==> src/rtl/mem_wb.sv <==
// -----------------------------------------------------------------------------
// mem_wb
//
// MEM/WB pipeline register of the five-stage MIPS core. Every rising clock
// edge captures the data-memory read word, the ALU result, the destination
// register number and the two write-back control bits. These values then
// feed the write-back mux, the register file and the forwarding unit for the
// following cycle. This is a pure register stage: no input reaches an output
// combinationally, and there is no enable or stall.
//
// Reset (rst, asynchronous, active-low) clears every output at once. The
// all-zero state is a bubble: with Regwriteout2 = 0, the register file is
// not written.
//
// Parameters:
//   DATA_W      width of the memory-read and ALU-result paths
//   REG_ADDR_W  width of the destination register number
//
// Ports:
//   clk           in   pipeline clock, rising-edge capture
//   rst           in   asynchronous reset, active-low
//   memrdatain    in   word read from data memory
//   ALUresultin   in   ALU result / address carried through MEM
//   rt_rddin      in   destination register number (rt or rd)
//   MemtoRegin2   in   WB mux select (1 = memory data, 0 = ALU result)
//   Regwritein2   in   register-file write enable
//   memrdataout   out  registered memrdatain
//   ALUresultout  out  registered ALUresultin
//   rt_rddout     out  registered rt_rddin
//   MemtoRegout2  out  registered MemtoRegin2
//   Regwriteout2  out  registered Regwritein2 (see macro below)
//
// Build option:
//   MEM_WB_ZERO_DEST_SUPPRESS_EN
//     When defined, a write aimed at register 0 is dropped at capture time.
//     Regwriteout2 is then registered as 0 whenever rt_rddin == 0, so the
//     forwarding unit never sees $zero as a producer. When undefined,
//     Regwriteout2 is a plain copy of Regwritein2.
// -----------------------------------------------------------------------------
module mem_wb #(
   parameter int DATA_W     = 32,
   parameter int REG_ADDR_W = 5
) (
   input  logic                  clk,
   input  logic                  rst,
   input  logic [DATA_W-1:0]     memrdatain,
   input  logic [DATA_W-1:0]     ALUresultin,
   input  logic [REG_ADDR_W-1:0] rt_rddin,
   input  logic                  MemtoRegin2,
   input  logic                  Regwritein2,
   output logic [DATA_W-1:0]     memrdataout,
   output logic [DATA_W-1:0]     ALUresultout,
   output logic [REG_ADDR_W-1:0] rt_rddout,
   output logic                  MemtoRegout2,
   output logic                  Regwriteout2
);

   // Write enable as it should leave the stage, given the destination.
   function automatic logic wb_write_en(input logic [REG_ADDR_W-1:0] dest,
                                        input logic                  wr_en);
`ifdef MEM_WB_ZERO_DEST_SUPPRESS_EN
      // $zero is hard-wired; a write to it must not look like a producer.
      return wr_en & (dest != '0);
`else
      // Unused when suppression is off; reference it so every build stays
      // free of unused-argument warnings.
      return wr_en | (1'b0 & (&dest));
`endif
   endfunction

   logic [DATA_W-1:0]     mem_rdata_p1;
   logic [DATA_W-1:0]     alu_result_p1;
   logic [REG_ADDR_W-1:0] dest_reg_p1;
   logic                  mem_to_reg_p1;
   logic                  reg_write_p1;

   // ---- MEM -> WB boundary -------------------------------------------------
   // The data fields are cleared too, so a reset yields a clean bubble on
   // every output rather than stale data behind a zero write enable.
   always_ff @(posedge clk or negedge rst) begin
      if (!rst) begin
         mem_rdata_p1  <= '0;
         alu_result_p1 <= '0;
         dest_reg_p1   <= '0;
         mem_to_reg_p1 <= 1'b0;
         reg_write_p1  <= 1'b0;
      end else begin
         mem_rdata_p1  <= memrdatain;
         alu_result_p1 <= ALUresultin;
         dest_reg_p1   <= rt_rddin;
         mem_to_reg_p1 <= MemtoRegin2;
         reg_write_p1  <= wb_write_en(rt_rddin, Regwritein2);
      end
   end

   assign memrdataout  = mem_rdata_p1;
   assign ALUresultout = alu_result_p1;
   assign rt_rddout    = dest_reg_p1;
   assign MemtoRegout2 = mem_to_reg_p1;
   assign Regwriteout2 = reg_write_p1;

endmodule

==> config.mk <==
export PLATFORM = ihp-sg13g2
export DESIGN_NAME = mem_wb
export DESIGN_NICKNAME = d
export VERILOG_FILES = /design/src/rtl/mem_wb.sv
export SDC_FILE = /design/constraint.sdc
export NUM_CORES = 1
export LEC_CHECK = 0
export BUFFER_PORTS_ARGS = -buffer_cell sg13g2_buf_1
export CORE_MARGIN = 17
export CORE_UTILIZATION = 44
export CTS_BUF_LIST = sg13g2_buf_16
export DETAILED_ROUTE_END_ITERATION = 10
export PLACE_DENSITY = 0.95
export REMOVE_ABC_BUFFERS = 1
export SLEW_MARGIN = 15
export SYNTH_ARGS = -nofsm -noshare
export SYNTH_HDL_FRONTEND = slang
export SYNTH_SLANG_ARGS = --single-unit
==> constraint.sdc <==
create_clock -name clk -period 0.8 [get_ports clk]
set_input_delay 0.16 -clock clk [delete_from_list [all_inputs] [get_ports clk]]
set_output_delay 0.16 -clock clk [all_outputs]
set_load 0.02 [all_outputs]
==> run summary, run 1 <==
run status: finished, violations left
failing checks: fanout limit
CTS resizes: 0
most common cell after layout, fill and taps aside: buf_1
average cell area after synthesis: 48.99 µm²
H-tree levels: 4
total global routing overflow: 0
fmax: 1450 MHz
number of synthesized register bits: 71
Die Ht: 122.9 µm
n_diodes: 0
Post-Syn Area: 3478 µm²
via count: 1,064
Critical Path RT: 640 ps
vias in the first global route: 1,239
CP max stage delay: 180 ps
wire length per cell: 30.03 µm
relative slew slack: 93.73%
Post-Syn Instances: 71
crit path launch: ALUresultout[25]
Initial Util: 45.30%
Worst-Margin Slew: 157.2 ps
Area Growth Syn to Fin: 57.43%
delay-heaviest family, CP: flip-flops
num rows: 23
number of detailed-route iterations in the first pass: 3
all-layer global routing usage: 7.214%
Setup crit start kind: register
total power: 9.480 mW
clock-pin slew on the worst setup and hold paths: 20 ps
IO Port Bufs: 143
CTS tree: done
core area: 7679 µm²
Metal4 routed WL: 10 µm
max-fanout violation count: 1
power density cells: 1731 nW/µm²
Yosys top cell area share: 100.0%
first-pass GRT wire length: 10,890 µm
GP Congestion: 0.5770
CP Class: reg -> out
DR iter-0 viols: 28
crit path time final: 689.5 ps
Worst Setup EP: ALUresultout[25]
area of the multi-input gates: 0 µm²
share of post-route cells with drive strength above 1: 10.28%
CP max FO: 1
maxcap violations: 0
hold buffers post-CTS: 0
post-route clock period utilization: 86.19%
synth warn: 1
synth top area cells: dfrbpq_1 100%
Ports: 144
Final Slew Violations: 0
largest net degree at the start of global routing: 17
Clock Path Buffers: 2
sequential cell area fraction in the yosys report: 100.0%
WL Metal2: 4188 µm
tapcell count: 0
Die Span X: 122.9 µm
die area: 15,110 µm²
most frequent cells in the layout: 147 x buf_1, 71 x dfrbpq_1, 17 x buf_16, 9 x inv_1, 7 x buf_2
setup bufs post-CTS: 0
routed vias/inst: 4.206
CTS sink cnt: 71
final setup fails: 0
CP max stage cell: dfrbpq_1
Antenna Violating Nets Remaining: 0
CTS Buf Count: 17
Yosys cell types: 1
setup TNS: 0 ps
clk root buf: buf_16
leakage: 188.0 nW
critical path cell sequence: buf_1
RSZ-0062 raised after global routing: false
CP bufs+invs: 1
Peak VDD IR: 12,160 µV
area leader, netlist: dfrbpq_1
# DRC: 0
worst min path class: in -> reg
DR WL Metal3: 3397 µm
Multi-In Gates: 0
Arr. time, crit path: 530 ps
Hold Fails Final Rpt: 0
initial antenna violation count: 0
Critical Path Stages: 1
WL final: 7597 µm
final net count: 319
nature of the critical path endpoint: output port
## sequential cells by signal, indices dropped and copies added, names as in the netlist
signal,flops
ALUresultout,32
MemtoRegout2,1
Regwriteout2,1
memrdataout,32
rt_rddout,5
## worst min-delay path by stage
stage	start	to	cells past startpoint
after floorplan	ALUresultin[0]	ALUresultout[0]	0
after global placement	ALUresultin[16]	ALUresultout[16]	1
after detailed placement	ALUresultin[31]	ALUresultout[31]	1
after CTS	memrdatain[28]	memrdataout[28]	1
after global routing	memrdatain[28]	memrdataout[28]	1
final	memrdatain[28]	memrdataout[28]	1
## cells by family after synthesis
family / Yosys count / share of synthesized area [%]
flops: 71 / 100.0
## per-layer routing
layer	up-vias	share of wire [%]	GRT usage, %
Metal5	-	0	0
Metal4	0	0.13	0
Metal3	4	45	11.36
Metal2	416	55	18.41
Metal1	644	-	-
## where the power goes
| group | internal, mW | switching [mW] | total, mW |
|---|---|---|---|
| Sequential | 4.86 | 0.0239 | 4.89 |
| Combinational | 0.127 | 0.220 | 0.347 |
| Clock | 3.09 | 1.15 | 4.25 |
## through the flow
step           std cells  util (%)  instance area [µm²]  worst slack, ps  hold WS [ps]
3_5_place_dp         227     60.63                 4656            104.1         243.7
2_1_floorplan         71         -                 3478            437.4         192.2
4_1_cts              253     71.31                 5476            89.51         12.61
5_1_grt              253     71.31                 5476            73.14         6.702
3_3_place_gp         227     60.63                 4656            134.0         243.4
6_report             253     71.31                 5476            110.5         32.27
## area by class of cell
type                    instances  area, µm²
clock buffers                  17      771.1
fillers                       312       2203
repair buffers                156       1178
flip-flops and latches         71       3478
clock inverters                 9      48.99
## Yosys cell counts
cell,count
dfrbpq_1,71
Power figures use the tool's default switching activity.
==> run 2, diff against run 1 <==
==> constraint.sdc (replaced) <==
create_clock -name clk -period 0.8 [get_ports clk]
set_input_delay 0.12 -clock clk [delete_from_list [all_inputs] [get_ports clk]]
set_output_delay 0.12 -clock clk [all_outputs]
set_load 0.02 [all_outputs]
==> run summary, run 2 (synthesis results as in run 1) <==
Clock Path Buffers: 2
share of post-route cells with drive strength above 1: 7.716%
Arr. time, crit path: 550 ps
Initial Util: 45.30%
sequential power share: 50.2%
Final Slew Violations: 0
total global routing overflow: 0
CP max FO: 1
Metal4 routed WL: 136 µm
final core occ: 86.46%
setup bufs post-CTS: 0
area of the multi-input gates: 0 µm²
DR top layer: Metal4
Antenna Violating Nets Remaining: 0
leakage: 148.1 nW
Worst-Margin Slew: 164.1 ps
core area: 7679 µm²
clk root buf: buf_16
run status: finished, violations left
H-tree levels: 4
placed cell count: 227
total power: 9.751 mW
initial antenna violation count: 0
Multi-In Gates: 0
WL final: 10,300 µm
most common cell after layout, fill and taps aside: buf_1
CP bufs+invs: 1
tapcell count: 0
Peak VDD IR: 14,530 µV
placed inst area: 4659 µm²
worst min path class: in -> async
number of detailed-route iterations in the first pass: 4
CTS Buf Count: 17
vias in the first global route: 1,676
relative slew slack: 93.45%
first-pass GRT wire length: 15,280 µm
FF+latch area: 3478 µm²
post-route clock period utilization: 83.34%
nature of the critical path endpoint: output port
Net Sw Frac: 15.21%
Critical Path RT: 680 ps
final setup fails: 0
crit path time final: 666.7 ps
IO Port Bufs: 143
delay-heaviest family, CP: flip-flops
CP max stage delay: 200 ps
DR iter-0 viols: 48
clock power share: 43.9%
setup TNS: 0 ps
combinational share of power: 6.0%
fin area: 6639 µm²
routed vias/inst: 4.660
switching power: 1.483 mW
GP Congestion: 0.5810
Fill cells: 201
Hold Fails Final Rpt: 0
die area: 15,110 µm²
max-fanout violation count: 1
worst setup margin: 133.3 ps
failing checks: fanout limit
fmax: 1500 MHz
CTS sink cnt: 71
most frequent cells in the layout: 148 x buf_1, 71 x dfrbpq_1, 71 x dlygate4sd3_1, 17 x buf_16, 9 x inv_1
Internal Pwr Total: 8.268 mW
WHS: 217.4 ps
hold buffers post-CTS: 70
# DRC: 0
n_diodes: 0
WL Metal2: 6049 µm
all-layer global routing usage: 9.787%
Die Ht: 122.9 µm
CP Class: reg -> out
maxcap violations: 0
final cell count without fillers: 324
clock-pin slew on the worst setup and hold paths: 20 ps
Setup crit start kind: register
wire length per cell: 31.80 µm
Ports: 144
CTS resizes: 0
Die Span X: 122.9 µm
largest net degree at the start of global routing: 17
DR WL Metal3: 4118 µm
via count: 1,510
pre-CTS setup slack: 153.9 ps
num rows: 23
CTS tree: done
CP max stage cell: dfrbpq_1
RSZ-0062 raised after global routing: false
final net count: 390
Area Growth Syn to Fin: 90.87%
critical path cell sequence: buf_1
power density cells: 1469 nW/µm²
[run 2: cell types whose count changed in the layout (fill, tap and decap cells not counted)]
cell	delta
buf_1	+1
dlygate4sd3_1	+71
buf_4	+1
buf_2	-2
[run 2: metal layers]
metal,track usage [%],vias up
Metal5,0,-
Metal4,0.4022,0
Metal3,13.46,20
Metal2,27.20,702
Metal1,-,788
[run 2: path summary, 6_finish.rpt]
check	start	to	slack (ps)	cells past startpoint
worst max-delay path	ALUresultout[17]	ALUresultout[17]	130	1
min in group clk	rt_rddin[2]	rt_rddout[2]	370	2
max in group asynchronous	rst	ALUresultout[22]	350	3
worst min-delay path	rst	ALUresultout[29]	220	2
[run 2: layout make-up]
type / count / share of cell area (%)
Timing Repair Buffer: 227 / 35.26
Clock buffer: 17 / 11.62
Clock inverter: 9 / 0.7379
Sequential cell: 71 / 52.39
[run 2: power groups by stage]
stage | sequential (mW) | combinational, mW | clock (mW)
finish | 4.89 | 0.581 | 4.28
CTS | 4.89 | 0.569 | 4.31
floorplan | 5.02 | 0 | 0
detailed placement | 4.92 | 0.356 | 0
global route | 4.90 | 0.621 | 4.46
global placement | 4.91 | 0.345 | 0
==> run 3, diff against run 2 <==
CORE_UTILIZATION = 41   (was 44)
PLACE_DENSITY = 0.91   (was 0.95)
==> run summary, run 3 (synthesis results as in run 1) <==
Peak VDD IR: 9482 µV
most common cell after layout, fill and taps aside: buf_1
Critical Path RT: 680 ps
most frequent cells in the layout: 148 x buf_1, 71 x dfrbpq_1, 70 x dlygate4sd3_1, 17 x buf_16, 9 x inv_1
CP max stage delay: 200 ps
final cell count without fillers: 324
all-layer global routing usage: 9.297%
relative slew slack: 93.00%
Worst-Margin Slew: 175.6 ps
Worst Setup EP: ALUresultout[24]
fmax: 1489 MHz
Clock Path Buffers: 2
setup TNS: 0 ps
placed wire-length estimate: 6813 µm
# DRC: 0
Antenna Violating Nets Remaining: 0
number of detailed-route iterations in the first pass: 4
routed vias/inst: 4.704
Die Ht: 126.1 µm
total global routing overflow: 0
CTS sink cnt: 71
clk root buf: buf_16
die area: 15,900 µm²
CTS tree: done
initial antenna violation count: 0
CP bufs+invs: 1
Final Slew Violations: 0
crit path time final: 671.6 ps
clock-pin slew on the worst setup and hold paths: 20 ps
final net count: 390
WL final: 10,550 µm
Initial Util: 43.64%
run status: finished, violations left
CP max FO: 1
delay-heaviest family, CP: flip-flops
Area Growth Syn to Fin: 91.65%
power density cells: 1473 nW/µm²
Multi-In Gates: 0
Metal4 routed WL: 278 µm
placed cell count: 228
max-fanout violation count: 1
IO Port Bufs: 143
H-tree levels: 4
Ports: 144
DR iter-0 viols: 93
CP max stage cell: dfrbpq_1
crit path launch: ALUresultout[24]
CTS resizes: 0
RSZ-0062 raised after global routing: false
worst min path class: in -> reg
core area: 7971 µm²
worst setup margin: 128.4 ps
DR WL Metal3: 2827 µm
CTS Buf Count: 17
GP Congestion: 0.5606
via count: 1,524
wire length per cell: 32.55 µm
CP Class: reg -> out
final setup fails: 0
Arr. time, crit path: 550 ps
nature of the critical path endpoint: output port
maxcap violations: 0
vias in the first global route: 1,566
Critical Path Stages: 1
n_diodes: 0
Hold Fails Final Rpt: 0
num rows: 23
leakage: 166.8 nW
WL Metal2: 7440 µm
final core occ: 83.63%
Setup crit start kind: register
tapcell count: 0
first-pass GRT wire length: 14,710 µm
share of post-route cells with drive strength above 1: 8.025%
post-route clock period utilization: 83.95%
pre-CTS setup slack: 65.95 ps
Die Span X: 126.1 µm
failing checks: fanout limit
critical path cell sequence: buf_1
area of the multi-input gates: 0 µm²
largest net degree at the start of global routing: 17
==> run 3: cell count changes in the layout (fill, tap and decap cells not counted), sizes merged <==
cell,before,now
buf,173,174
dlygate4sd3,71,70
==> run 3: worst min-delay path by stage <==
stage,endpoint,from,cells after the start,slack (ps)
after floorplan,ALUresultout[0],ALUresultin[0],0,150
after global placement,rt_rddout[0],rt_rddin[0],1,200
after detailed placement,memrdataout[26],memrdatain[26],1,200
after CTS,ALUresultout[9],ALUresultin[9],1,0.1
after global routing,ALUresultout[23],ALUresultin[23],1,0.4
final,ALUresultout[23],ALUresultin[23],1,10
==> run 3: cell type report <==
type	count	area, µm²
Timing Repair Buffer	227	2368
Clock inverter	9	48.99
Clock buffer	17	771.1
Fill cell	217	1305
Sequential cell	71	3478
==> run 3: stage by stage <==
step / hold WS (ps) / cell area (µm²) / total power [mW]
2_1_floorplan: 152.2 / 3478 / 5.024
3_3_place_gp: 203.5 / 4703 / 5.274
3_5_place_dp: 203.8 / 4703 / 5.291
4_1_cts: 0.1455 / 6568 / 9.740
5_1_grt: 0.4200 / 6666 / 10.05
6_report: 10.89 / 6666 / 9.819
==> run 3: power by group <==
part           total, mW  switching, mW  internal (mW)
clock               4.34           1.24           3.09
combinational      0.590          0.271          0.319
sequential          4.89         0.0301           4.86
total               9.82           1.54           8.28
==> run 3: what timing repair did <==
item                      in CTS  in global routing
setup buffers                  0                  0
hold endpoints to repair      64                  6
hold buffers                  64                  6
==> run 3: layer usage <==
metal | track usage (%) | share of wire (%) | vias to the layer above
Metal4 | 0.3877 | 2.6 | 0
Metal1 | - | - | 790
Metal3 | 9.144 | 27 | 24
Metal2 | 30.51 | 71 | 710
Metal5 | 0 | 0 | -
